Note: the PDK is modified. The flow below ran on IHP SG13G2 with a modified .lib file, in which the cells' delays, pin capacitances and power were randomly rescaled. The results are therefore not those of the original IHP SG13G2. The other PDK files (.lef, .gds, wire RC) are unchanged.

===== config.mk =====
export PLATFORM = ihp-sg13g2
export DESIGN_NAME = issue_unit_flat
export DESIGN_NICKNAME = d
export VERILOG_FILES = /design/src/rtl/issue_unit_if.sv /design/src/rtl/issue_unit.sv /design/src/flat_wrapper.sv
export SDC_FILE = /design/constraint.sdc
export NUM_CORES = 1
export LEC_CHECK = 0
export BUFFER_PORTS_ARGS = -buffer_cell sg13g2_buf_2
export CAP_MARGIN = 20
export CORE_MARGIN = 35
export CORE_UTILIZATION = 55
export CTS_CLUSTER_DIAMETER = 40
export DETAILED_ROUTE_END_ITERATION = 10
export GPL_TIMING_DRIVEN = 1
export LIB_FILES = /design/modified/sg13g2_stdcell_typ_1p20V_25C.lib
export PLACE_DENSITY = 0.84
export RECOVER_POWER = 100
export SLEW_MARGIN = 0
export SYNTH_ARGS = -nofsm -noshare
export SYNTH_HDL_FRONTEND = slang
export SYNTH_SLANG_ARGS = --single-unit

===== constraint.sdc =====
create_clock -name clk -period 3.15 [get_ports clk]
set_clock_uncertainty 0.05 [all_clocks]
set_input_delay 0.1575 -clock clk [delete_from_list [all_inputs] [get_ports clk]]
set_output_delay 0.1575 -clock clk [all_outputs]
set_load 0.05 [all_outputs]

===== src/rtl/issue_unit_if.sv =====
// Instruction offer channel between the decoder (master) and the issue stage (slave).
`timescale 1ns/1ps
interface issue_unit_if #(
   parameter int unsigned FUNC_W = 4,
   parameter int unsigned REG_W  = 5
);
   logic              ins_valid;
   logic              ins_ready;
   logic [FUNC_W-1:0] ins_op;
   logic              ins_halt;
   logic [REG_W-1:0]  ins_rd;
   logic [REG_W-1:0]  ins_rs0;
   logic [REG_W-1:0]  ins_rs1;

   modport master (
      output ins_valid, ins_op, ins_halt, ins_rd, ins_rs0, ins_rs1,
      input  ins_ready
   );

   modport slave (
      input  ins_valid, ins_op, ins_halt, ins_rd, ins_rs0, ins_rs1,
      output ins_ready
   );
endinterface


===== src/rtl/issue_unit.sv =====
// In-order issue stage: scoreboarded operand read, fixed-latency writeback slot
// reservation on the shared result bus, and halt/drain sequencing toward execute.
`timescale 1ns/1ps
module issue_unit #(
   parameter int unsigned FUNC_W  = 4,
   parameter int unsigned REG_W   = 5,
   parameter int unsigned WORD_W  = 32,
   parameter int unsigned LAT_LIN = 4,
   parameter int unsigned LAT_TPL = 4,
   parameter int unsigned LAT_MUL = 21,
   parameter int unsigned LAT_INV = 64
) (
   input  logic               clk,
   input  logic               rst,
   input  logic               start,
   issue_unit_if.slave        ins,
   output logic [REG_W-1:0]   rf_raddr0,
   output logic [REG_W-1:0]   rf_raddr1,
   input  logic [WORD_W-1:0]  rf_rdata0,
   input  logic [WORD_W-1:0]  rf_rdata1,
   input  logic               wen_ex,
   input  logic [REG_W-1:0]   waddr_ex,
   output logic [FUNC_W-1:0]  func_op,
   output logic               ex_valid,
   output logic [WORD_W-1:0]  op_0,
   output logic [WORD_W-1:0]  op_1,
   output logic [REG_W-1:0]   rn_df,
   output logic               halt_ex,
   output logic               busy
);

   localparam int unsigned NREG   = 1 << REG_W;
   localparam int unsigned WBW_A  = (LAT_LIN > LAT_TPL) ? LAT_LIN : LAT_TPL;
   localparam int unsigned WBW_B  = (LAT_MUL > LAT_INV) ? LAT_MUL : LAT_INV;
   localparam int unsigned WBW    = (WBW_A > WBW_B) ? WBW_A : WBW_B;
   localparam int unsigned CNT_W  = $clog2(LAT_INV + 1);

   localparam logic [FUNC_W-1:0] OP_ADD = FUNC_W'(1);
   localparam logic [FUNC_W-1:0] OP_SUB = FUNC_W'(2);
   localparam logic [FUNC_W-1:0] OP_NEG = FUNC_W'(3);
   localparam logic [FUNC_W-1:0] OP_DBL = FUNC_W'(4);
   localparam logic [FUNC_W-1:0] OP_TPL = FUNC_W'(5);
   localparam logic [FUNC_W-1:0] OP_SQR = FUNC_W'(6);
   localparam logic [FUNC_W-1:0] OP_MUL = FUNC_W'(7);
   localparam logic [FUNC_W-1:0] OP_CVT = FUNC_W'(8);
   localparam logic [FUNC_W-1:0] OP_ICV = FUNC_W'(9);
   localparam logic [FUNC_W-1:0] OP_INV = FUNC_W'(10);

   typedef enum logic [1:0] {
      S_IDLE   = 2'd0,
      S_RUN    = 2'd1,
      S_DRAIN  = 2'd2,
      S_HALTED = 2'd3
   } state_t;

   state_t             state;
   state_t             state_next;
   logic               halt_next;

   logic [NREG-1:0]    sb;
   logic [NREG-1:0]    sb_next;
   logic [WBW-1:0]     resv;
   logic [WBW-1:0]     resv_shift;
   logic [WBW-1:0]     resv_next;
   logic [WBW-1:0]     slot_mask;

   logic               inv_busy;
   logic               inv_busy_next;
   logic [REG_W-1:0]   inv_rd;
   logic [REG_W-1:0]   inv_rd_next;
   logic [CNT_W-1:0]   inv_cnt;
   logic [CNT_W-1:0]   inv_cnt_next;

   logic               op_known;
   logic               is_inv;
   logic               raw_hz;
   logic               waw_hz;
   logic               slot_hz;
   logic               inv_hz;
   logic               stall;
   logic               ready_c;
   logic               accept;
   logic               issue;
   logic               retire;

   assign rf_raddr0 = ins.ins_rs0;
   assign rf_raddr1 = ins.ins_rs1;

   // Op class -> one-hot writeback slot (index lat-1); unknown ops have no slot.
   always_comb begin
      op_known  = 1'b1;
      slot_mask = '0;
      case (ins.ins_op)
         OP_ADD, OP_SUB, OP_NEG, OP_DBL: slot_mask = WBW'(1) << (LAT_LIN - 1);
         OP_TPL:                         slot_mask = WBW'(1) << (LAT_TPL - 1);
         OP_SQR, OP_MUL, OP_CVT, OP_ICV: slot_mask = WBW'(1) << (LAT_MUL - 1);
         OP_INV:                         slot_mask = WBW'(1) << (LAT_INV - 1);
         default:                        op_known  = 1'b0;
      endcase
   end

   // Slots are compared against the post-shift view, the same frame the new bit lands in.
   assign resv_shift = resv >> 1;
   assign is_inv     = (ins.ins_op == OP_INV);

   always_comb begin
      raw_hz  = ((ins.ins_rs0 != '0) && sb[ins.ins_rs0]) ||
                ((ins.ins_rs1 != '0) && sb[ins.ins_rs1]);
      waw_hz  = (ins.ins_rd != '0) && sb[ins.ins_rd];
      slot_hz = op_known && (|(resv_shift & slot_mask));
      inv_hz  = is_inv && inv_busy;
      stall   = !ins.ins_halt && (raw_hz || waw_hz || slot_hz || inv_hz);
      ready_c = (state == S_RUN) && !stall;
      accept  = ins.ins_valid && ready_c;
      issue   = accept && !ins.ins_halt && op_known;
      retire  = wen_ex && (waddr_ex != '0);
   end

   assign ins.ins_ready = ready_c;

   // Scoreboard and reservation update; a same-cycle issue set beats a retire clear.
   always_comb begin
      sb_next = sb;
      if (retire) begin
         sb_next[waddr_ex] = 1'b0;
      end
      if (issue && (ins.ins_rd != '0)) begin
         sb_next[ins.ins_rd] = 1'b1;
      end
      resv_next = resv_shift;
      if (issue && (ins.ins_rd != '0)) begin
         resv_next = resv_shift | slot_mask;
      end
   end

   // INV serialisation: released by its retire, or by a countdown when it has no rd.
   always_comb begin
      inv_busy_next = inv_busy;
      inv_rd_next   = inv_rd;
      inv_cnt_next  = inv_cnt;
      if (inv_busy && (inv_rd == '0)) begin
         if (inv_cnt == '0) begin
            inv_busy_next = 1'b0;
         end else begin
            inv_cnt_next = inv_cnt - CNT_W'(1);
         end
      end
      if (retire && inv_busy && (waddr_ex == inv_rd)) begin
         inv_busy_next = 1'b0;
      end
      if (issue && is_inv) begin
         inv_busy_next = 1'b1;
         inv_rd_next   = ins.ins_rd;
         inv_cnt_next  = CNT_W'(LAT_INV);
      end
   end

   // Sequencing: drain completes when nothing is tracked after this edge's updates.
   always_comb begin
      state_next = state;
      halt_next  = 1'b0;
      case (state)
         S_IDLE, S_HALTED: begin
            if (start) begin
               state_next = S_RUN;
            end
         end
         S_RUN: begin
            if (accept && ins.ins_halt) begin
               state_next = S_DRAIN;
            end
         end
         S_DRAIN: begin
            if ((sb_next == '0) && (resv_next == '0)) begin
               state_next = S_HALTED;
               halt_next  = 1'b1;
            end
         end
         default: state_next = S_IDLE;
      endcase
   end

   always_ff @(posedge clk) begin
      if (rst) begin
         state <= S_IDLE;
      end else begin
         state <= state_next;
      end
   end

   always_ff @(posedge clk) begin
      if (rst) begin
         sb       <= '0;
         resv     <= '0;
         inv_busy <= 1'b0;
         inv_rd   <= '0;
         inv_cnt  <= '0;
         ex_valid <= 1'b0;
         halt_ex  <= 1'b0;
         busy     <= 1'b0;
         func_op  <= '0;
         op_0     <= '0;
         op_1     <= '0;
         rn_df    <= '0;
      end else begin
         sb       <= sb_next;
         resv     <= resv_next;
         inv_busy <= inv_busy_next;
         inv_rd   <= inv_rd_next;
         inv_cnt  <= inv_cnt_next;
         ex_valid <= issue;
         halt_ex  <= halt_next;
         busy     <= (state_next == S_RUN) || (state_next == S_DRAIN);
         rn_df    <= issue ? ins.ins_rd : '0;
         if (issue) begin
            func_op <= ins.ins_op;
            op_0    <= rf_rdata0;
            op_1    <= rf_rdata1;
         end
      end
   end

endmodule

===== src/flat_wrapper.sv =====
// flat-port wrapper written by rule: the top's interface ports become plain ports
module issue_unit_flat 
#(
   parameter int unsigned FUNC_W  = 4,
   parameter int unsigned REG_W   = 5,
   parameter int unsigned WORD_W  = 32,
   parameter int unsigned LAT_LIN = 4,
   parameter int unsigned LAT_TPL = 4,
   parameter int unsigned LAT_MUL = 21,
   parameter int unsigned LAT_INV = 64
)
  (clk, rst, start, rf_raddr0, rf_raddr1, rf_rdata0, rf_rdata1, wen_ex, waddr_ex, func_op, ex_valid, op_0, op_1, rn_df, halt_ex, busy, ins_ins_valid, ins_ins_op, ins_ins_halt, ins_ins_rd, ins_ins_rs0, ins_ins_rs1, ins_ins_ready);
  issue_unit_if #(.FUNC_W(FUNC_W), .REG_W(REG_W)) ins_i ();
  input  logic clk;
  input  logic rst;
  input  logic start;
  output logic [REG_W-1:0] rf_raddr0;
  output logic [REG_W-1:0] rf_raddr1;
  input  logic [WORD_W-1:0] rf_rdata0;
  input  logic [WORD_W-1:0] rf_rdata1;
  input  logic wen_ex;
  input  logic [REG_W-1:0] waddr_ex;
  output logic [FUNC_W-1:0] func_op;
  output logic ex_valid;
  output logic [WORD_W-1:0] op_0;
  output logic [WORD_W-1:0] op_1;
  output logic [REG_W-1:0] rn_df;
  output logic halt_ex;
  output logic busy;
  input wire logic [$bits(ins_i.ins_valid)-1:0] ins_ins_valid;
  input wire logic [$bits(ins_i.ins_op)-1:0] ins_ins_op;
  input wire logic [$bits(ins_i.ins_halt)-1:0] ins_ins_halt;
  input wire logic [$bits(ins_i.ins_rd)-1:0] ins_ins_rd;
  input wire logic [$bits(ins_i.ins_rs0)-1:0] ins_ins_rs0;
  input wire logic [$bits(ins_i.ins_rs1)-1:0] ins_ins_rs1;
  output wire logic [$bits(ins_i.ins_ready)-1:0] ins_ins_ready;
  assign ins_i.ins_valid = ins_ins_valid;
  assign ins_i.ins_op = ins_ins_op;
  assign ins_i.ins_halt = ins_ins_halt;
  assign ins_i.ins_rd = ins_ins_rd;
  assign ins_i.ins_rs0 = ins_ins_rs0;
  assign ins_i.ins_rs1 = ins_ins_rs1;
  assign ins_ins_ready = ins_i.ins_ready;
  issue_unit #(.FUNC_W(FUNC_W), .REG_W(REG_W), .WORD_W(WORD_W), .LAT_LIN(LAT_LIN), .LAT_TPL(LAT_TPL), .LAT_MUL(LAT_MUL), .LAT_INV(LAT_INV)) u_core (.clk(clk), .rst(rst), .start(start), .ins(ins_i), .rf_raddr0(rf_raddr0), .rf_raddr1(rf_raddr1), .rf_rdata0(rf_rdata0), .rf_rdata1(rf_rdata1), .wen_ex(wen_ex), .waddr_ex(waddr_ex), .func_op(func_op), .ex_valid(ex_valid), .op_0(op_0), .op_1(op_1), .rn_df(rn_df), .halt_ex(halt_ex), .busy(busy));
endmodule

===== ihp-sg13g2_excerpts/config.mk =====
# Excerpt of ihp-sg13g2/config.mk
# The design's config.mk overrides what is set with ?=.
export DONT_USE_CELLS += \
sg13g2_lgcp_1 \
sg13g2_sighold \
sg13g2_slgcp_1 \
sg13g2_dfrbp_2
export IO_PLACER_V ?= Metal2
export IO_PLACER_H ?= Metal3
export CORE_MARGIN ?= 17.5
export PLACE_DENSITY ?= 0.65
export MIN_ROUTING_LAYER    ?= Metal2
export MAX_ROUTING_LAYER    ?= Metal5

===== ihp-sg13g2_excerpts/tech.lef =====
# Excerpt of ihp-sg13g2/lef/sg13g2_tech.lef
LAYER Metal1
  TYPE ROUTING ;
  DIRECTION HORIZONTAL ;
  PITCH 0.42 ;
  WIDTH 0.16 ;
END Metal1
LAYER Metal2
  TYPE ROUTING ;
  DIRECTION VERTICAL ;
  PITCH 0.48 ;
  WIDTH 0.20 ;
END Metal2
LAYER Metal3
  TYPE ROUTING ;
  DIRECTION HORIZONTAL ;
  PITCH 0.42 ;
  WIDTH 0.20 ;
END Metal3
LAYER Metal4
  TYPE ROUTING ;
  DIRECTION VERTICAL ;
  PITCH 0.48 ;
  WIDTH 0.20 ;
END Metal4
LAYER Metal5
  TYPE ROUTING ;
  DIRECTION HORIZONTAL ;
  PITCH 0.42 ;
  WIDTH 0.20 ;
END Metal5
# Excerpt of ihp-sg13g2/lef/sg13g2_stdcell.lef
SITE CoreSite
  CLASS CORE ;
  SIZE 0.48 BY 3.78 ;
END CoreSite

===== ihp-sg13g2_excerpts/setRC.tcl =====
# Excerpt of ihp-sg13g2/setRC.tcl
# Resistance in kohm and capacitance in pF, per um of wire. Final timing uses extracted values instead.
set_layer_rc -layer Metal2 -resistance 2.53519E-03 -capacitance 1.69121E-04
set_layer_rc -layer Metal3 -resistance 1.54329E-03 -capacitance 1.82832E-04
set_layer_rc -layer Metal4 -resistance 6.31424E-04 -capacitance 1.66454E-04
set_layer_rc -layer Metal5 -resistance 6.84051E-04 -capacitance 8.57431E-05
set_wire_rc -signal -resistance 2.07259E-03 -capacitance 1.73072E-04
set_wire_rc -clock -resistance 2.48603E-03 -capacitance 1.44812E-04

===== ihp-sg13g2_excerpts/modified/cells.lib =====
/* modified .lib (not the original values) */
/* An excerpt, not the whole library; the values are the modified ones that the flow read. It holds,
   for a selection of cell families, the type with the most instances after synthesis of the first
   run. Some cells of the worst setup path after synthesis of the first run are included. Delay
   tables are given for some arcs of that path, cut to the rows and columns near its slews and
   loads. Where several tables fit an arc's edges, the slowest sets its delay; tables that set no
   delay on this path are left out. The other tables are samples, cut to their first index points.
   Other cells, attributes and tables are omitted. */
/* /design/modified/sg13g2_stdcell_typ_1p20V_25C.lib (modified) */
library (sg13g2_stdcell_typ_1p20V_25C) {
  delay_model : table_lookup;
  capacitive_load_unit (1,pf);
  leakage_power_unit : "1pW";
  time_unit : "1ns";
  voltage_unit : "1V";
  input_threshold_pct_fall : 50;
  input_threshold_pct_rise : 50;
  nom_voltage : 1.2;
  output_threshold_pct_fall : 50;
  output_threshold_pct_rise : 50;
  slew_lower_threshold_pct_fall : 20;
  slew_lower_threshold_pct_rise : 20;
  slew_upper_threshold_pct_fall : 80;
  slew_upper_threshold_pct_rise : 80;
  power_lut_template (POWER_7x7ds1) {
    variable_1 : input_transition_time;
    variable_2 : total_output_net_capacitance;
  }
  lu_table_template (TIMING_DELAY_7x7ds1) {
    variable_1 : input_net_transition;
    variable_2 : total_output_net_capacitance;
  }
  power_lut_template (passive_POWER_7x1ds1) {
    variable_1 : input_transition_time;
  }
  cell (sg13g2_a21oi_1) {
    area : 9.072;
    cell_leakage_power : 106.464;
    pin (Y) {
      direction : "output";
      function : "!((A1*A2)+B1)";
      timing () {
        related_pin : "A1";
        timing_sense : negative_unate;
        timing_type : combinational;
        cell_fall (TIMING_DELAY_7x7ds1) {
          index_1 ("0.0186, 0.0966, 0.174");
          index_2 ("0.001, 0.0234");
          values ( \
            "0.0619949, 0.210815", \
            "0.107753, 0.276771", \
            "0.13638, 0.334781" \
          );
        }
      }
      internal_power () {
        related_pin : "B1";
        rise_power (POWER_7x7ds1) {
          index_1 ("0.0186, 0.0966");
          index_2 ("0.001, 0.0234");
          values ( \
            "0.00174178, 0.0020893", \
            "0.00169561, 0.00189601" \
          );
        }
      }
    }
    pin (A1) {
      direction : "input";
      capacitance : 0.00343587;
    }
    pin (A2) {
      direction : "input";
      capacitance : 0.00347642;
    }
    pin (B1) {
      direction : "input";
      capacitance : 0.00328125;
    }
  }
  cell (sg13g2_and2_1) {
    area : 9.072;
    cell_leakage_power : 112.84;
    pin (X) {
      direction : "output";
      function : "(A*B)";
    }
    pin (A) {
      direction : "input";
      capacitance : 0.00233916;
    }
    pin (B) {
      direction : "input";
      capacitance : 0.00233323;
    }
  }
  cell (sg13g2_and3_1) {
    area : 12.7008;
    pin (X) {
      direction : "output";
      function : "(A*B*C)";
      timing () {
        related_pin : "C";
        timing_sense : positive_unate;
        timing_type : combinational;
        cell_rise (TIMING_DELAY_7x7ds1) {
          index_1 ("0.174, 0.3294");
          index_2 ("0.001, 0.0234");
          values ( \
            "0.259724, 0.391422", \
            "0.313616, 0.450393" \
          );
        }
      }
    }
    pin (A) {
      direction : "input";
      capacitance : 0.00233286;
    }
    pin (B) {
      direction : "input";
      capacitance : 0.00231326;
    }
    pin (C) {
      direction : "input";
      capacitance : 0.00232068;
    }
  }
  cell (sg13g2_buf_1) {
    area : 7.2576;
    cell_leakage_power : 108.111;
    pin (X) {
      direction : "output";
      function : "A";
    }
    pin (A) {
      direction : "input";
      capacitance : 0.002535;
    }
  }
  cell (sg13g2_buf_2) {
    area : 9.072;
    pin (X) {
      direction : "output";
      function : "A";
      timing () {
        related_pin : "A";
        timing_sense : positive_unate;
        timing_type : combinational;
        cell_rise (TIMING_DELAY_7x7ds1) {
          index_1 ("0.0186, 0.0966");
          index_2 ("0.001, 0.0468");
          values ( \
            "0.0773743, 0.174159", \
            "0.129042, 0.227318" \
          );
        }
      }
    }
    pin (A) {
      direction : "input";
      capacitance : 0.00293357;
    }
  }
  cell (sg13g2_dfrbpq_1) {
    area : 48.9888;
    cell_leakage_power : 566.673;
    pin (Q) {
      direction : "output";
      function : "IQ";
      timing () {
        related_pin : "CLK";
        timing_sense : non_unate;
        timing_type : rising_edge;
        cell_rise (TIMING_DELAY_7x7ds1) {
          index_1 ("0.0186, 0.0966, 0.174");
          index_2 ("0.001, 0.0234, 0.039");
          values ( \
            "0.27042, 0.383292, 0.458229", \
            "0.335418, 0.449284, 0.524422", \
            "0.379825, 0.493482, 0.568601" \
          );
        }
      }
    }
    pin (CLK) {
      direction : "input";
      capacitance : 0.00362828;
      internal_power () {
        rise_power (passive_POWER_7x1ds1) {
          index_1 ("0.0186, 0.0966, 0.174");
          values ( \
            "0.0102735, 0.00991427, 0.00993882" \
          );
        }
      }
    }
    pin (D) {
      direction : "input";
      capacitance : 0.0018597;
    }
    pin (RESET_B) {
      direction : "input";
      capacitance : 0.00666352;
    }
    ff (IQ,IQN) {
      clear : "RESET_B'";
      clocked_on : "CLK";
      next_state : "D";
    }
  }
  cell (sg13g2_inv_1) {
    area : 5.4432;
    cell_leakage_power : 57.3329;
    pin (Y) {
      direction : "output";
      function : "!(A)";
      timing () {
        related_pin : "A";
        timing_sense : negative_unate;
        timing_type : combinational;
        cell_rise (TIMING_DELAY_7x7ds1) {
          index_1 ("0.0186, 0.0966");
          index_2 ("0.001, 0.0234");
          values ( \
            "0.0201534, 0.083199", \
            "0.0390367, 0.124831" \
          );
        }
      }
    }
    pin (A) {
      direction : "input";
      capacitance : 0.00318287;
    }
  }
  cell (sg13g2_mux2_1) {
    area : 18.144;
    cell_leakage_power : 248.802;
    pin (X) {
      direction : "output";
      function : "(!S*A0)+(S*A1)";
    }
    pin (A0) {
      direction : "input";
      capacitance : 0.00361472;
    }
    pin (A1) {
      direction : "input";
      capacitance : 0.00374999;
    }
    pin (S) {
      direction : "input";
      capacitance : 0.0065654;
    }
  }
  cell (sg13g2_mux4_1) {
    area : 38.1024;
    pin (X) {
      direction : "output";
      function : "(A0*(!S0*!S1))+(A1*(S0*!S1))+(A2*(!S0*S1))+(A3*(S0*S1))";
      timing () {
        related_pin : "S1";
        timing_sense : negative_unate;
        timing_type : combinational;
        when : "(A0 * !A2 * !S0)";
        cell_fall (TIMING_DELAY_7x7ds1) {
          index_1 ("0.0186, 0.0966");
          index_2 ("0.001, 0.0234, 0.039");
          values ( \
            "0.117251, 0.20462, 0.247599", \
            "0.154518, 0.240517, 0.283638" \
          );
        }
      }
    }
    pin (A0) {
      direction : "input";
      capacitance : 0.00361712;
    }
    pin (A1) {
      direction : "input";
      capacitance : 0.00358766;
    }
    pin (A2) {
      direction : "input";
      capacitance : 0.00361537;
    }
    pin (A3) {
      direction : "input";
      capacitance : 0.00369565;
    }
    pin (S0) {
      direction : "input";
      capacitance : 0.0107234;
    }
    pin (S1) {
      direction : "input";
      capacitance : 0.00652346;
    }
  }
  cell (sg13g2_nand3_1) {
    area : 9.072;
    cell_leakage_power : 68.0041;
    pin (Y) {
      direction : "output";
      function : "!(A*B*C)";
      timing () {
        related_pin : "C";
        timing_sense : negative_unate;
        timing_type : combinational;
        cell_rise (TIMING_DELAY_7x7ds1) {
          index_1 ("0.0186, 0.0966");
          index_2 ("0.001, 0.0234");
          values ( \
            "0.0521018, 0.159184", \
            "0.102511, 0.231723" \
          );
        }
      }
    }
    pin (A) {
      direction : "input";
      capacitance : 0.00273578;
    }
    pin (B) {
      direction : "input";
      capacitance : 0.00285902;
    }
    pin (C) {
      direction : "input";
      capacitance : 0.00283021;
    }
  }
  cell (sg13g2_nand4_1) {
    area : 10.8864;
    pin (Y) {
      direction : "output";
      function : "!(A*B*C*D)";
      timing () {
        related_pin : "A";
        timing_sense : negative_unate;
        timing_type : combinational;
        cell_fall (TIMING_DELAY_7x7ds1) {
          index_1 ("0.0186, 0.0966, 0.174");
          index_2 ("0.001, 0.0234, 0.039");
          values ( \
            "0.0948561, 0.392109, 0.595467", \
            "0.138251, 0.447372, 0.651492", \
            "0.168827, 0.502557, 0.707962" \
          );
        }
      }
    }
    pin (A) {
      direction : "input";
      capacitance : 0.00272748;
    }
    pin (B) {
      direction : "input";
      capacitance : 0.00285982;
    }
    pin (C) {
      direction : "input";
      capacitance : 0.00287762;
    }
    pin (D) {
      direction : "input";
      capacitance : 0.00284937;
    }
  }
  cell (sg13g2_nor2b_1) {
    area : 9.072;
    cell_leakage_power : 149.797;
    pin (Y) {
      direction : "output";
      function : "!(A+!B_N)";
    }
    pin (A) {
      direction : "input";
      capacitance : 0.00339124;
    }
    pin (B_N) {
      direction : "input";
      capacitance : 0.00262848;
    }
  }
  cell (sg13g2_nor3_1) {
    area : 9.072;
    pin (Y) {
      direction : "output";
      function : "!(A+B+C)";
      timing () {
        related_pin : "C";
        timing_sense : negative_unate;
        timing_type : combinational;
        cell_rise (TIMING_DELAY_7x7ds1) {
          index_1 ("0.0186, 0.0966, 0.174");
          index_2 ("0.0234, 0.039, 0.0648");
          values ( \
            "0.304525, 0.467095, 0.735512", \
            "0.339531, 0.502739, 0.771892", \
            "0.37562, 0.538456, 0.807876" \
          );
        }
      }
    }
    pin (A) {
      direction : "input";
      capacitance : 0.00349274;
    }
    pin (B) {
      direction : "input";
      capacitance : 0.00350582;
    }
    pin (C) {
      direction : "input";
      capacitance : 0.00336256;
    }
  }
  cell (sg13g2_o21ai_1) {
    area : 9.072;
    cell_leakage_power : 150.702;
    pin (Y) {
      direction : "output";
      function : "!((A1+A2)*B1)";
      timing () {
        related_pin : "A1";
        timing_sense : negative_unate;
        timing_type : combinational;
        cell_rise (TIMING_DELAY_7x7ds1) {
          index_1 ("0.0186, 0.0966, 0.174");
          index_2 ("0.001, 0.0234");
          values ( \
            "0.0808782, 0.270589", \
            "0.115371, 0.309799", \
            "0.1378, 0.343356" \
          );
        }
      }
      internal_power () {
        related_pin : "B1";
        rise_power (POWER_7x7ds1) {
          index_1 ("0.0186, 0.0966, 0.174");
          index_2 ("0.001, 0.0234");
          values ( \
            "0.00170888, 0.00222709", \
            "0.00155412, 0.00198893", \
            "0.00170374, 0.00184296" \
          );
        }
      }
    }
    pin (A1) {
      direction : "input";
      capacitance : 0.0043493;
    }
    pin (A2) {
      direction : "input";
      capacitance : 0.00430937;
    }
    pin (B1) {
      direction : "input";
      capacitance : 0.00414042;
    }
  }
  cell (sg13g2_or4_1) {
    area : 14.5152;
    cell_leakage_power : 122.868;
    pin (X) {
      direction : "output";
      function : "(A+B+C+D)";
      timing () {
        related_pin : "A";
        timing_sense : positive_unate;
        timing_type : combinational;
        cell_rise (TIMING_DELAY_7x7ds1) {
          index_1 ("0.0186, 0.0966, 0.174");
          index_2 ("0.001, 0.0234");
          values ( \
            "0.08106, 0.164629", \
            "0.132756, 0.216142", \
            "0.168479, 0.253346" \
          );
        }
      }
    }
    pin (A) {
      direction : "input";
      capacitance : 0.00245846;
    }
    pin (B) {
      direction : "input";
      capacitance : 0.00237229;
    }
    pin (C) {
      direction : "input";
      capacitance : 0.00234117;
    }
    pin (D) {
      direction : "input";
      capacitance : 0.00226318;
    }
  }
  cell (sg13g2_tiehi) {
    area : 7.2576;
    cell_leakage_power : 48.1949;
    pin (L_HI) {
      direction : "output";
      function : "1";
    }
  }
  cell (sg13g2_xnor2_1) {
    area : 14.5152;
    cell_leakage_power : 167.5;
    pin (Y) {
      direction : "output";
      function : "!(A^B)";
      timing () {
        related_pin : "A";
        timing_sense : non_unate;
        timing_type : combinational;
        cell_rise (TIMING_DELAY_7x7ds1) {
          index_1 ("0.0186, 0.0966");
          index_2 ("0.001, 0.0234");
          values ( \
            "0.0538521, 0.184551", \
            "0.0811184, 0.216397" \
          );
        }
      }
    }
    pin (A) {
      direction : "input";
      capacitance : 0.00674615;
    }
    pin (B) {
      direction : "input";
      capacitance : 0.00610597;
    }
  }
}

(results with the modified .lib)
After elaboration in Yosys (flattened, before gate mapping) --
Cells that the tools add are included.
Storage, ports and cells: register bits 187, logic and storage cells 123, bits of input ports 94
Cells by class: muxes and demuxes 27, equality and inequality tests 17, bitwise operators 8, add/sub/neg operators 1, reduce and logical (&&, ||, !) cells 50, order comparisons 6
Operator list (count):
- $pmux W64 S3 | 1
- $and A63 B64 Y64 | 1
- $logic_not A64 Y1 | 1
- $mux W32 | 2
- $mux W64 | 1
- $or A63 B64 Y64 | 1
- $reduce_or A64 Y1 | 1
- $and A32 B32 Y32 | 1
- $logic_not A32 Y1 | 1
- $not A32 Y32 | 1
- $or A32 B32 Y32 | 1
- $lt A5 B6 Y1 const B | 4
- $mux W7 | 3
- $logic_and A1 B1 Y1 | 20
- $reduce_bool A5 Y1 | 4
- $eq A4 B3 Y1 const B | 4
- $bmux W1 S5 | 3
- $eq A4 B4 Y1 const B | 3
- $mux W1 | 11
- $demux W1 S5 | 2
- $ge A5 B1 Y1 const B | 2
- $reduce_or A10 Y1 | 1
- $eq A4 B2 Y1 const B | 2
- $reduce_or A2 Y1 | 4
- other kinds (19) | 34

Longest topological paths before layout --
Gate-level depths: netlist of the first run.
depth after elaboration 22, depth in mapped cells 12, mapped depth without buffers 7

Worst setup path before layout of the first run --
No wires, ideal clock.
kind input port to output port, from input ins_ins_rd[1], to output ins_ins_ready, data required time 2.942 ns, data arrival time 2.263 ns, stages on the path 10, path slack 0.680 ns, cell sequence buf_4 buf_4 mux4_1 nand3_1 nand4_1 nor4_1 and3_1 buf_2 a21oi_1 nor3_1
Between the ends: longest elaborated chain between the ends 9
RTL lines:
- start: declaration | line flat_wrapper.sv:33 | input wire logic [$bits(ins_i.ins_rd)-1:0] ins_ins_rd;
- $bmux W1 S5 | line issue_unit.sv:109 | waw_hz = (ins.ins_rd != '0) && sb[ins.ins_rd];
- $mux W1 (implied by the code) | line issue_unit.sv:109
- $logic_and A1 B1 Y1 (*) | line issue_unit.sv:109
- $logic_or A1 B1 Y1 (*) (3 in series) | line issue_unit.sv:112 | stall = !ins.ins_halt && (raw_hz || waw_hz || slot_hz || inv_hz);
- $logic_and A1 B1 Y1 (*) | line issue_unit.sv:112
- $logic_not A1 Y1 (*) | line issue_unit.sv:113 | ready_c = (state == S_RUN) && !stall;
- $logic_and A1 B1 Y1 (*) | line issue_unit.sv:113
- end: declaration | line flat_wrapper.sv:36 | output wire logic [$bits(ins_i.ins_ready)-1:0] ins_ins_ready;
Every way passes the cells marked *; elsewhere a longest branch is shown, timed or not. The select of a mux whose other input is x is not followed.

Final worst setup path of the first run --
from input ins_ins_op[2], to register u_core.op_1[11]
Between the ends: longest elaborated chain between the ends 14
RTL lines:
- start: declaration | line flat_wrapper.sv:31 | input wire logic [$bits(ins_i.ins_op)-1:0] ins_ins_op;
- $eq A4 B1 Y1 (tied with other cells) | line issue_unit.sv:93 | case (ins.ins_op)
- $reduce_or A5 Y1 (no source line) or $reduce_or A4 Y1 (tied branches)
- $pmux W64 S3 | line issue_unit.sv:93
- $and A63 B64 Y64 | line issue_unit.sv:110 | slot_hz = op_known && (|(resv_shift & slot_mask));
- $reduce_or A64 Y1 | line issue_unit.sv:110
- $logic_and A1 B1 Y1 | line issue_unit.sv:110
- $logic_or A1 B1 Y1 (2 in series) | line issue_unit.sv:112
- $logic_and A1 B1 Y1 | line issue_unit.sv:112
- $logic_not A1 Y1 | line issue_unit.sv:113
- $logic_and A1 B1 Y1 | line issue_unit.sv:113
- $logic_and A1 B1 Y1 | line issue_unit.sv:114 | accept = ins.ins_valid && ready_c;
- $logic_and A1 B1 Y1 | line issue_unit.sv:115 | issue = accept && !ins.ins_halt && op_known;
- $logic_and A1 B1 Y1 (*) | line issue_unit.sv:115
- end signal: assignment | line issue_unit.sv:218 | op_1 <= rf_rdata1;
- end: declaration | line issue_unit.sv:26 | output logic [WORD_W-1:0] op_1,
Every way passes the cells marked *; elsewhere a longest branch is shown, timed or not. A chain may end at the register's enable or synchronous reset.

Cells and area after synthesis of the first run, for the excerpt's cell types --
Cells by type:
- dfrbpq_1 | count 185, total area 9062.9 µm²
- a21oi_1 | count 124, total area 1124.9 µm²
- o21ai_1 | count 117, total area 1061.4 µm²
- nand3_1 | count 102, total area 925.3 µm²
- nor2b_1 | count 77, total area 698.5 µm²
- buf_1 | count 76, total area 551.6 µm²
- nor3_1 | count 44, total area 399.2 µm²
- buf_2 | count 32, total area 290.3 µm²
- mux2_1 | count 25, total area 453.6 µm²
- nand4_1 | count 24, total area 261.3 µm²
- inv_1 | count 23, total area 125.2 µm²
- or4_1 | count 18, total area 261.3 µm²
- mux4_1 | count 11, total area 419.1 µm²
- xnor2_1 | count 6, total area 87.1 µm²
- and2_1 | count 6, total area 54.4 µm²
- and3_1 | count 3, total area 38.1 µm²
- tiehi | count 1, total area 7.3 µm²
- types not in the excerpt (17) | count 175, total area 1885.0 µm²
- all cells | count 1049, total area 17706.6 µm²

Cell delays on the worst setup path before layout of the first run --
No wires, ideal clock.
Launch: kind input port to output port, arrival at the input port 0.1575 ns
Arcs:
- buf_4 | pins A -> X, transitions rise -> rise, input transition 0.0000 ns, output load 0.0640 pF, cell delay 0.1547 ns
- buf_4 | pins A -> X, transitions rise -> rise, input transition 0.1083 ns, output load 0.0436 pF, cell delay 0.2105 ns
- mux4_1 | pins S1 -> X, transitions rise -> fall, input transition 0.0858 ns, output load 0.0027 pF, cell delay 0.1560 ns
- nand3_1 | pins C -> Y, transitions fall -> rise, input transition 0.0424 ns, output load 0.0057 pF, cell delay 0.0914 ns
- nand4_1 | pins A -> Y, transitions rise -> fall, input transition 0.0783 ns, output load 0.0032 pF, cell delay 0.1579 ns
- nor4_1 | pins D -> Y, transitions fall -> rise, input transition 0.1358 ns, output load 0.0053 pF, cell delay 0.1883 ns
- and3_1 | pins C -> X, transitions rise -> rise, input transition 0.1938 ns, output load 0.0030 pF, cell delay 0.2783 ns
- buf_2 | pins A -> X, transitions rise -> rise, input transition 0.0588 ns, output load 0.0212 pF, cell delay 0.1470 ns
- a21oi_1 | pins A1 -> Y, transitions rise -> fall, input transition 0.0763 ns, output load 0.0033 pF, cell delay 0.1125 ns
- nor3_1 | pins C -> Y, transitions fall -> rise, input transition 0.0780 ns, output load 0.0500 pF, cell delay 0.6089 ns
At the end point: data arrival time 2.2629 ns, data required time 2.9425 ns, path slack 0.6796 ns

(results with the modified .lib)
==> impl_metrics.json, run 1 <==
{
  "n_antenna_cell": 0,
  "grt_max_degree": 17,
  "multi_input_area_mm2": 0.00734,
  "wl_metal3_mm": 22.6,
  "ios": 181,
  "timing.slew.headroom_pct": 76.0,
  "grt_first_pass_wirelength_mm": 74.6,
  "cp_data_arrival_time_ns": 3.42,
  "die_w_um": 249,
  "grtUsagemetal3_pct": 16.3,
  "yosys_register_bits": 185,
  "post-route-min-period_ns": 3.15,
  "detail_route.wirelength_mm": 52.3,
  "layout_nets": 1661,
  "cts_inserted_buffers": 49,
  "ff_latch_area_mm2": 0.00907,
  "routed_wirelength_normalized_by_instance_count_um": 33.3,
  "ctsHtreeMaxLevel": 5,
  "tritoncts_num_sinks": 185,
  "antenna_violations_before_repair": 0,
  "setup-violations-final": 0,
  "initial_utilization_pct": 56.9,
  "path_max_fanout": 8,
  "finalHoldWorstSlack_ns": 0.144,
  "netlist-cell-type-count": 34,
  "detail_route.wirelength.metal2_mm": 25.2,
  "use_metal4_pct": 0.512,
  "timing.setup.critical_path_class": "in2reg",
  "initialDrtViolationCount": 840,
  "count_of_input_and_output_buffers": 180,
  "placement_rows": 46,
  "cap_viol_max_count": 0,
  "worst_hold_startpoint": "ins_ins_halt",
  "detail-route-antenna-nets": 0,
  "grt_use_metal2_pct": 26.6,
  "yosys_warnings": 1,
  "detail_route.first_pass.iterations": 5,
  "vias_per_cell": 6.49,
  "final.period_utilization_pct": 99.9,
  "post-dp-hpwl_mm": 35.1,
  "routabilityCongestion": 0.604,
  "crit_path_start_kind": "primary input",
  "area.growth.synth_to_final_pct": 33.0,
  "remaining_drc_errors": 0,
  "r2r_cells": 10,
  "die_height_um": 249,
  "timing.critical_path.to_type": "flip-flop",
  "leakage_nw": 604,
  "cp_data_required_time_ns": 3.43,
  "grt-ovfl-total": 0,
  "well_tap_count": 0,
  "floorplan.die_area_mm2": 0.0622,
  "core_area_mm2": 0.0311,
  "grt-busiest-layer": "Metal2",
  "final_area_mm2": 0.0235,
  "final_hold_viol_count": 0,
  "clock_path_buffers": 3,
  "syn_inst": 1049,
  "fanout_violations": 1,
  "failing_checks": "fanout limit",
  "layout-drive-gt1-share_pct": 13.2,
  "drv_slew": 0,
  "mapped_area_mm2": 0.0177,
  "total_routing_usage_reported_by_global_routing_pct": 10.6,
  "worst_setup_hold_path_clk_slew_ns": 0.04,
  "ys_seq_area_share_pct": 51.2,
  "fillerInstances": 1247,
  "timing.hold.worst.class": "in2reg",
  "via_count_of_the_first_global_routing_pass": 9853,
  "vdd.ir_drop.worst_mv": 3.86,
  "vias": 10208,
  "detailed_place.area_mm2": 0.0206,
  "hold_depth": 4,
  "worst_skew_pair.late_latency_ns": 0.58,
  "hold-path-endpoint": "u_core.state[0]",
  "metal4RoutedLength_mm": 4.38,
  "worstReg2RegEnd": "u_core.op_1[11]",
  "tritoncts": "done",
  "reg2reg_setup_slack_ns": 0.02,
  "run_status": "finished with violations",
  "worst_pin_slew_ns": 0.603,
  "cts_root_buf": "buf_8",
  "power_density_mw_per_mm2": 230,
  "maxClockFrequency_mhz": 318,
  "post_route_setup_tns_ns": 0,
  "rr_startpoint": "u_core.resv[21]",
  "total_power_mw": 5.40,
  "avg_inst_size_synth_um2": 16.9
}
==> worst max path at each step <==
stage / startpoint / to / slack (ns) / cells past startpoint
2_1_floorplan: ins_ins_rd[1] / ins_ins_ready / 0.68 / 10
3_3_place_gp: u_core.sb[30] / u_core.op_1[17] / 0.11 / 9
3_5_place_dp: ins_ins_rd[1] / u_core.op_0[15] / -0.1 / 12
4_1_cts: u_core.sb[16] / ins_ins_ready / 0.004 / 9
5_1_grt: ins_ins_op[2] / u_core.func_op[1] / -0.11 / 11
6_report: ins_ins_op[2] / u_core.op_1[11] / 0.003 / 12
==> per-layer routing <==
layer / vias up / share of wire, %
Metal1: 4743 / -
Metal2: 4758 / 48
Metal3: 682 / 43
Metal4: 25 / 8.4
Metal5: - / 0.36
==> cells in the mapped netlist <==
library cell	instances	area [µm²]
a21o_1	6	76.2
a21oi_1	124	1120
a221oi_1	1	14.5
a22oi_1	3	32.5
and2_1	6	54.4
and3_1	3	38.1
and4_1	5	72.6
buf_1	76	552
buf_2	32	290
buf_4	15	218
buf_8	8	189
dfrbpq_1	185	9060
inv_1	23	125
mux2_1	25	454
mux4_1	11	419
nand2_1	18	131
nand2b_1	14	127
nand3_1	102	925
nand3b_1	4	50.8
nand4_1	24	261
nor2_1	40	290
nor2_2	1	10.9
nor2b_1	77	699
nor2b_2	1	12.7
nor3_1	44	399
nor4_1	39	425
nor4_2	2	43.5
o21ai_1	117	1060
or2_1	12	109
or3_1	2	25.4
or4_1	18	261
tiehi	1	7.26
xnor2_1	6	87.1
xor2_1	4	58.1
==> sequential cells by signal, summed over array words and instances (netlist names) <==
| name | count |
|---|---|
| u_core.sb | 31 |
| u_core.func_op | 4 |
| u_core.ex_valid | 1 |
| u_core.busy | 1 |
| u_core.resv | 63 |
| u_core.inv_rd | 5 |
| u_core.op_1 | 32 |
| u_core.inv_busy | 1 |
| u_core.state | 2 |
| u_core.rn_df | 5 |
| u_core.halt_ex | 1 |
| u_core.inv_cnt | 7 |
| u_core.op_0 | 32 |
==> cells by family (layout without fill, tap and decap cells) <==
family	after synthesis	after routing	synth area share, %
buf+inv	154	493	7.76
compound gates	251	251	13.0
other cells	1	185	0.0410
simple gates	412	412	22.2
xor+xnor	10	10	0.820
flops	185	185	51.2
mux	36	36	4.93
==> worst max-delay path: stages <==
cell and delay [ns]:
dlygate4sd3_1 0.53, buf_2 0.18, and2_2 0.20, a22oi_1 0.32
and4_1 0.41, nand4_1 0.26, nor4_2 0.31, buf_8 0.22
buf_2 0.19, buf_4 0.21, nand3_1 0.26, a21oi_2 0.17
==> power by group <==
group / internal (mW) / switching [mW]
clock: 1.15 / 0.866
combinational: 0.133 / 0.278
sequential: 2.96 / 0.00899
total: 4.25 / 1.15
==> repair_timing <==
| action | in CTS | in global routing |
|---|---|---|
| hold endpoints to repair | 76 | 0 |
| hold buffers | 75 | 0 |
| resized for setup | 7 | 43 |
| setup endpoints to repair | 3 | 72 |
| setup buffers | 3 | 8 |
| pin swaps | 3 | 27 |
==> cell usage in the layout, fill, tap and decap left out, drive strengths merged, types with 14 or more instances in the layout <==
master	n
buf	395
dlygate4sd3	75
nand2b	14
nor2b	78
o21ai	117
nor4	41
mux2	25
nand3	102
dfrbpq	185
or4	18
tiehi	185
nor3	44
nor2	41
nand4	24
inv	23
a21oi	124
nand2	18
==> cell type report <==
class | instances | share of cell area, %
timing repair buffer | 414 | 17.3
tie | 185 | 5.70
sequential | 185 | 38.5
inverter | 23 | 0.532
clock buffer | 56 | 6.82
multi-input combinational | 709 | 31.2
==> metrics by stage <==
step	utilization (%)	setup WS, ns	cells
after floorplan	-	0.680	1233
after global placement	66.2	0.110	1430
after detailed placement	66.2	-0.0954	1430
after CTS	75.5	0.00424	1564
after global routing	75.6	-0.114	1572
final	75.6	0.00282	1572
No activity file was read; power rests on OpenSTA's default activity.
==> inputs of run 2 (changes only) <==
==> constraint.sdc (replaced) <==
create_clock -name clk -period 4.09 [get_ports clk]
set_clock_uncertainty 0.05 [all_clocks]
set_input_delay 0.2045 -clock clk [delete_from_list [all_inputs] [get_ports clk]]
set_output_delay 0.2045 -clock clk [all_outputs]
set_load 0.05 [all_outputs]
(results with the modified .lib)
==> run 2 against run 1 <==
Effect of this change:
- the run still ends with fanout limit unresolved
- sequential power is 23% lower
- first-iteration DRC count is 15% higher
- sequential share of layout area rose by 1.0 points
- cell count fell by 2.7%
- design area is 2.7% lower
- hold slack got worse by 0.099 ns
- non-clock buffer count decreased by 43
- die area is the same
- critical path type unchanged
- largest cell class unchanged
==> impl_metrics.json, run 2 (synthesized netlist as in run 1, its figures left out) <==
{
  "top_register": "u_core.resv",
  "detail-route-antenna-nets": 0,
  "gate_power_share_pct": 7.2,
  "finalHoldWorstSlack_ns": 0.0451,
  "rr_startpoint": "u_core.sb[31]",
  "critPathTopFamily": "simple AND/OR/NAND/NOR gates",
  "power_density_mw_per_mm2": 180,
  "ctsHtreeMaxLevel": 5,
  "critPathMostFrequentCell": "buf_1",
  "utilization_pct": 73.6,
  "layout-drive-gt1-share_pct": 10.1,
  "timing.critical_path.to_type": "flip-flop",
  "critical_path_buf_inv_count": 5,
  "top_routing_layer_in_use": "Metal5",
  "maxClockFrequency_mhz": 273,
  "fanout_violations": 1,
  "place_ws_ns": 0.582,
  "setup_repair_after_global_routing_missed_its_margin": "no",
  "layout_commonest_cell": "buf_1",
  "cp_data_required_time_ns": 4.35,
  "final.period_utilization_pct": 89.5,
  "failing_checks": "fanout limit",
  "sequentialPowerShare_pct": 55.4,
  "cp_slowest_stage_delay_ns": 0.58,
  "total_routing_usage_reported_by_global_routing_pct": 10.4,
  "cap_viol_max_count": 0,
  "cts_inserted_buffers": 49,
  "clock_path_buffers": 3,
  "floorplan.die_area_mm2": 0.0622,
  "n_antenna_cell": 0,
  "grt_first_pass_wirelength_mm": 73.4,
  "drv_slew": 0,
  "fin_ws_ns": 0.431,
  "worstSetupStartpoint": "ins_ins_rd[4]",
  "end_point_of_the_critical_path": "u_core.op_1[25]",
  "critical-path-slowest-cell": "nand3_1",
  "worstPathCellList": "dlygate4sd3_1 > buf_1 > buf_1 > and2_1 > nand3_1 > nand4_1 > nor4_1 > nand3_1 > buf_1 > buf_1 > o21ai_1 > a21oi_1",
  "final_area_mm2": 0.0229,
  "vias": 9951,
  "worst-path-stages": 12,
  "remaining_drc_errors": 0,
  "worst_setup_hold_path_clk_slew_ns": 0.04,
  "vdd.ir_drop.worst_mv": 5.30,
  "die_height_um": 249,
  "grt-ovfl-total": 0,
  "area.growth.synth_to_final_pct": 29.4,
  "setup-violations-final": 0,
  "crit_path_start_kind": "primary input",
  "final_hold_viol_count": 0,
  "initialDrtViolationCount": 964,
  "detailed_place.area_mm2": 0.0203,
  "post_route_setup_tns_ns": 0,
  "final_cell_count_no_fill": 1529,
  "routed_wirelength_normalized_by_instance_count_um": 32.7,
  "number_of_buffers_added_for_setup_after_cts": 0,
  "tritoncts_num_sinks": 185,
  "netSwitchingPower_uw": 871,
  "placement_rows": 46,
  "worst_skew_pair.late_latency_ns": 0.58,
  "post_cts.resized_instances": 0,
  "largest_register_ffs": 63,
  "timing.slew.headroom_pct": 75.3,
  "wl_metal3_mm": 22.4,
  "die_w_um": 249,
  "worst_pin_slew_ns": 0.620,
  "detail_route.wirelength_mm": 50.1,
  "cp_data_arrival_time_ns": 3.92,
  "timing.hold.worst.class": "in2reg",
  "vias_per_cell": 6.51,
  "metal4RoutedLength_mm": 4.54,
  "path_max_fanout": 8,
  "detail_route.wirelength.metal2_mm": 23.0,
  "most-common-layout-cells": "buf_1 (201), dfrbpq_1 (185), tiehi (185)",
  "share_clk_of_total_power_pct": 37.4,
  "run_status": "finished with violations",
  "worstReg2RegEnd": "u_core.op_0[3]",
  "r2r_cells": 9,
  "grt_max_degree": 17,
  "leakage_nw": 615,
  "cell_count_after_placement": 1400,
  "core_area_mm2": 0.0311,
  "antenna_violations_before_repair": 0,
  "count_of_input_and_output_buffers": 180,
  "layout_nets": 1618,
  "switching_share_pct": 21.1,
  "biggestRegsByFlops": "u_core.resv x63, u_core.op_0 x32, u_core.op_1 x32",
  "reg2reg_setup_slack_ns": 0.48,
  "internal_power_mw": 3.26,
  "ios": 181,
  "well_tap_count": 0,
  "detail_route.first_pass.iterations": 5,
  "post-dp-hpwl_mm": 34.6,
  "total_power_mw": 4.14,
  "cts.hold.buffers_added": 73,
  "post-route-min-period_ns": 3.66,
  "initial_utilization_pct": 56.9,
  "tritoncts": "done",
  "timing.setup.critical_path_class": "in2reg",
  "routabilityCongestion": 0.607,
  "cts_root_buf": "buf_8",
  "via_count_of_the_first_global_routing_pass": 9645
}
==> run 2: cell count changes in the layout (fill, tap and decap cells not counted), moves of 4 or more <==
cell | before | now
buf_2 | 115 | 97
buf_4 | 17 | 7
buf_1 | 208 | 201
a21oi_1 | 118 | 124
a21oi_2 | 6 | 0
buf_8 | 39 | 33
dfrbpq_1 | 181 | 185
dfrbpq_2 | 4 | 0
nor4_1 | 36 | 40
nor4_2 | 5 | 1
==> run 2: worst min-delay path, stage by stage <==
cell	delay (ns)
buf_2	0.15
nand3_1	0.12
a21oi_1	0.12
==> run 2: area by class of cell <==
type | count | area [µm²]
Sequential cell | 185 | 9060
Timing Repair Buffer | 371 | 3530
Inverter | 23 | 125
Tie cell | 185 | 1340
Fill cell | 1345 | 8220
Clock buffer | 56 | 1610
Multi-Input combinational cell | 709 | 7250
==> run 2: power groups by stage <==
stage	Clock [mW]	Combinational (mW)	Sequential (mW)
final	1.55	0.299	2.29
after global routing	1.64	0.319	2.29
after CTS	1.55	0.287	2.29
after detailed placement	0	0.251	2.32
after global placement	0	0.246	2.32
after floorplan	0	0.164	2.34
==> run 2: worst min-delay path by stage <==
stage	from	to	slack, ns	cells after the start
global route	ins_ins_op[1]	u_core.func_op[1]	0.02	3
CTS	ins_ins_op[1]	u_core.func_op[1]	0.02	3
global placement	u_core.resv[52]	u_core.resv[51]	0.38	1
finish	ins_ins_op[1]	u_core.func_op[1]	0.05	3
floorplan	ins_ins_op[0]	u_core.func_op[0]	0.37	2
detailed placement	u_core.resv[38]	u_core.resv[37]	0.39	1
==> run 2: per-layer routing <==
metal	track usage, %	up-vias
Metal1	-	4646
Metal2	25.4	4599
Metal3	16.3	687
Metal4	0.802	19
Metal5	0.0222	-
==> inputs of run 3 (changes only) <==
--- a/config.mk
+++ b/config.mk
@@ -5,15 +5,16 @@
 export SDC_FILE = /design/constraint.sdc
 export NUM_CORES = 1
 export LEC_CHECK = 0
-export BUFFER_PORTS_ARGS = -buffer_cell sg13g2_buf_2
 export CAP_MARGIN = 20
+export CORE_ASPECT_RATIO = 0.9
 export CORE_MARGIN = 35
 export CORE_UTILIZATION = 55
 export CTS_CLUSTER_DIAMETER = 40
 export DETAILED_ROUTE_END_ITERATION = 10
+export DONT_BUFFER_PORTS = 1
 export GPL_TIMING_DRIVEN = 1
 export LIB_FILES = /design/modified/sg13g2_stdcell_typ_1p20V_25C.lib
-export PLACE_DENSITY = 0.84
+export PLACE_DENSITY = 0.77
 export RECOVER_POWER = 100
 export SLEW_MARGIN = 0
 export SYNTH_ARGS = -nofsm -noshare
==> constraint.sdc (replaced) <==
create_clock -name clk -period 4.2 [get_ports clk]
set_clock_uncertainty 0.05 [all_clocks]
set_input_delay 0.21 -clock clk [delete_from_list [all_inputs] [get_ports clk]]
set_output_delay 0.21 -clock clk [all_outputs]
set_load 0.05 [all_outputs]
(results with the modified .lib)
==> run 3 against run 2 <==
Effect of this change:
- the flow still finishes with violations (fanout limit)
- sequential cell count did not move
- hold slack improved by 0.0027 ns
- design area shrank 3.6%
- sequential power decreased by 2%
- setup slack got worse by 0.32 ns
- cell count shrank 10%
- largest cell class unchanged
==> impl_metrics.json, run 3 (synthesized netlist as in run 1, its figures left out) <==
{
  "path_max_fanout": 7,
  "cap_viol_max_count": 0,
  "n_antenna_cell": 0,
  "drv_slew": 0,
  "detail_route.first_pass.iterations": 5,
  "fillerInstances": 1336,
  "grt-ovfl-total": 0,
  "worst_setup_hold_path_clk_slew_ns": 0.04,
  "cts_root_buf": "buf_8",
  "vias": 9424,
  "power_density_mw_per_mm2": 180,
  "routabilityCongestion": 0.609,
  "detail-route-antenna-nets": 0,
  "worstPathCellList": "mux4_1 > nand3_1 > nand4_1 > nor4_1 > nand3_1 > buf_1 > buf_1 > buf_1 > o21ai_1 > a21oi_1 > dlygate4sd3_1",
  "cts_inserted_buffers": 49,
  "count_of_input_and_output_buffers": 0,
  "well_tap_count": 0,
  "vdd.ir_drop.worst_mv": 2.80,
  "grt_max_degree": 140,
  "setup-violations-final": 0,
  "fanout_violations": 1,
  "ff_latch_area_mm2": 0.00906,
  "cp_data_arrival_time_ns": 4.41,
  "maxClockFrequency_mhz": 244,
  "timing.slew.headroom_pct": 61.5,
  "critPathMostFrequentCell": "buf_1",
  "timing.critical_path.to_type": "flip-flop",
  "clock_path_buffers": 3,
  "post-dp-hpwl_mm": 31.6,
  "failing_checks": "fanout limit",
  "crit_path_start_kind": "flip-flop",
  "tritoncts_num_sinks": 185,
  "vias_per_cell": 6.88,
  "critical-path-slowest-cell": "nand3_1",
  "via_count_of_the_first_global_routing_pass": 8977,
  "utilization_pct": 70.4,
  "post_route_setup_tns_ns": 0,
  "layout-drive-gt1-share_pct": 4.82,
  "detailed_place.area_mm2": 0.0183,
  "tritoncts": "done",
  "multi_input_area_mm2": 0.00726,
  "run_status": "finished with violations",
  "remaining_drc_errors": 0,
  "timing.setup.critical_path_class": "reg2reg",
  "total_routing_usage_reported_by_global_routing_pct": 9.98,
  "worst_pin_slew_ns": 0.965,
  "critPathTopFamily": "buffers and inverters",
  "placement_rows": 44,
  "core_area_mm2": 0.0314,
  "final_area_mm2": 0.0221,
  "worst_skew_pair.late_latency_ns": 0.57,
  "ctsHtreeMaxLevel": 5,
  "initialDrtViolationCount": 726,
  "initial_utilization_pct": 56.4,
  "layout_nets": 1459,
  "detail_route.wirelength_mm": 49.0,
  "grt_first_pass_wirelength_mm": 70.1,
  "floorplan.die_area_mm2": 0.0622,
  "die_w_um": 259,
  "top_register": "u_core.resv",
  "antenna_violations_before_repair": 0,
  "final_hold_viol_count": 0,
  "post-route-min-period_ns": 4.09,
  "ios": 181,
  "most-common-layout-cells": "dfrbpq_1 (185), tiehi (185), a21oi_1 (124), dlygate4sd3_1 (124), o21ai_1 (117)",
  "cp_data_required_time_ns": 4.52,
  "area.growth.synth_to_final_pct": 24.7,
  "leakage_nw": 677,
  "critical_path_buf_inv_count": 4,
  "routed_wirelength_normalized_by_instance_count_um": 35.8,
  "final.period_utilization_pct": 97.4,
  "largest_register_ffs": 63,
  "die_height_um": 240,
  "timing.hold.worst.class": "in2reg",
  "biggestRegsByFlops": "u_core.resv x63, u_core.op_0 x32, u_core.op_1 x32",
  "cp_slowest_stage_delay_ns": 0.58
}
## run 3: changes by cell type in the layout (fill, tap and decap cells not counted)
cell,previous run,this run
nor4_1,40,39
nor4_2,1,2
nor2_2,0,1
buf_8,33,34
buf_1,201,82
dlygate4sd3_1,73,124
nor2_1,41,40
buf_2,97,5
## run 3: through the flow
step | setup WS, ns | power (mW) | std cells | hold WS, ns
final | 0.110 | 3.97 | 1370 | 0.0478
after detailed placement | 0.869 | 2.42 | 1166 | 0.314
after CTS | 0.0338 | 3.96 | 1346 | 0.0234
after global placement | 0.972 | 2.41 | 1166 | 0.312
after global routing | -0.0508 | 4.07 | 1370 | 0.0591
after floorplan | 1.62 | 2.43 | 1233 | 0.372
## run 3: tightest hold or removal path: cells and delay by family
| family | cells | cell delay [ns] |
|---|---|---|
| compound gates | 2 | 0.20 |
| simple gates | 3 | 0.19 |
## run 3: worst paths after layout
check / start / end / slack (ns) / depth (start not counted)
min: ins_ins_op[2] / u_core.resv[20] / 0.05 / 5
max reg2reg: u_core.sb[19] / u_core.op_1[22] / 0.11 / 11
min reg2reg: u_core.resv[56] / u_core.resv[55] / 0.41 / 1
max: u_core.sb[19] / u_core.op_1[22] / 0.11 / 11
## run 3: what timing repair did
item | 4_1_cts | 5_1_grt
resized for setup | 0 | 1
hold buffers | 124 | 0
setup buffers | 0 | 2
endpoints found under the hold margin | 184 | 0
setup endpoints to repair | 0 | 11
## run 3: per-layer routing
metal	vias up	wire length, µm	track usage [%]
Metal1	4326	-	-
Metal2	4401	22400	23.2
Metal3	644	22600	16.8
Metal4	53	3560	0.375
Metal5	-	506	0.0896
## run 3: layout make-up
class / count / area share [%]
flip-flops and latches: 185 / 41.0
multi-input cells: 709 / 32.9
repair buffers: 212 / 12.2
clock buffers: 56 / 7.27
tie cells: 185 / 6.08
inverters: 23 / 0.567
## run 3: power by group
part           switching (mW)  internal [mW]
clock                   0.645          0.865
combinational           0.138         0.0754
sequential             0.0267           2.22
total                   0.810           3.16
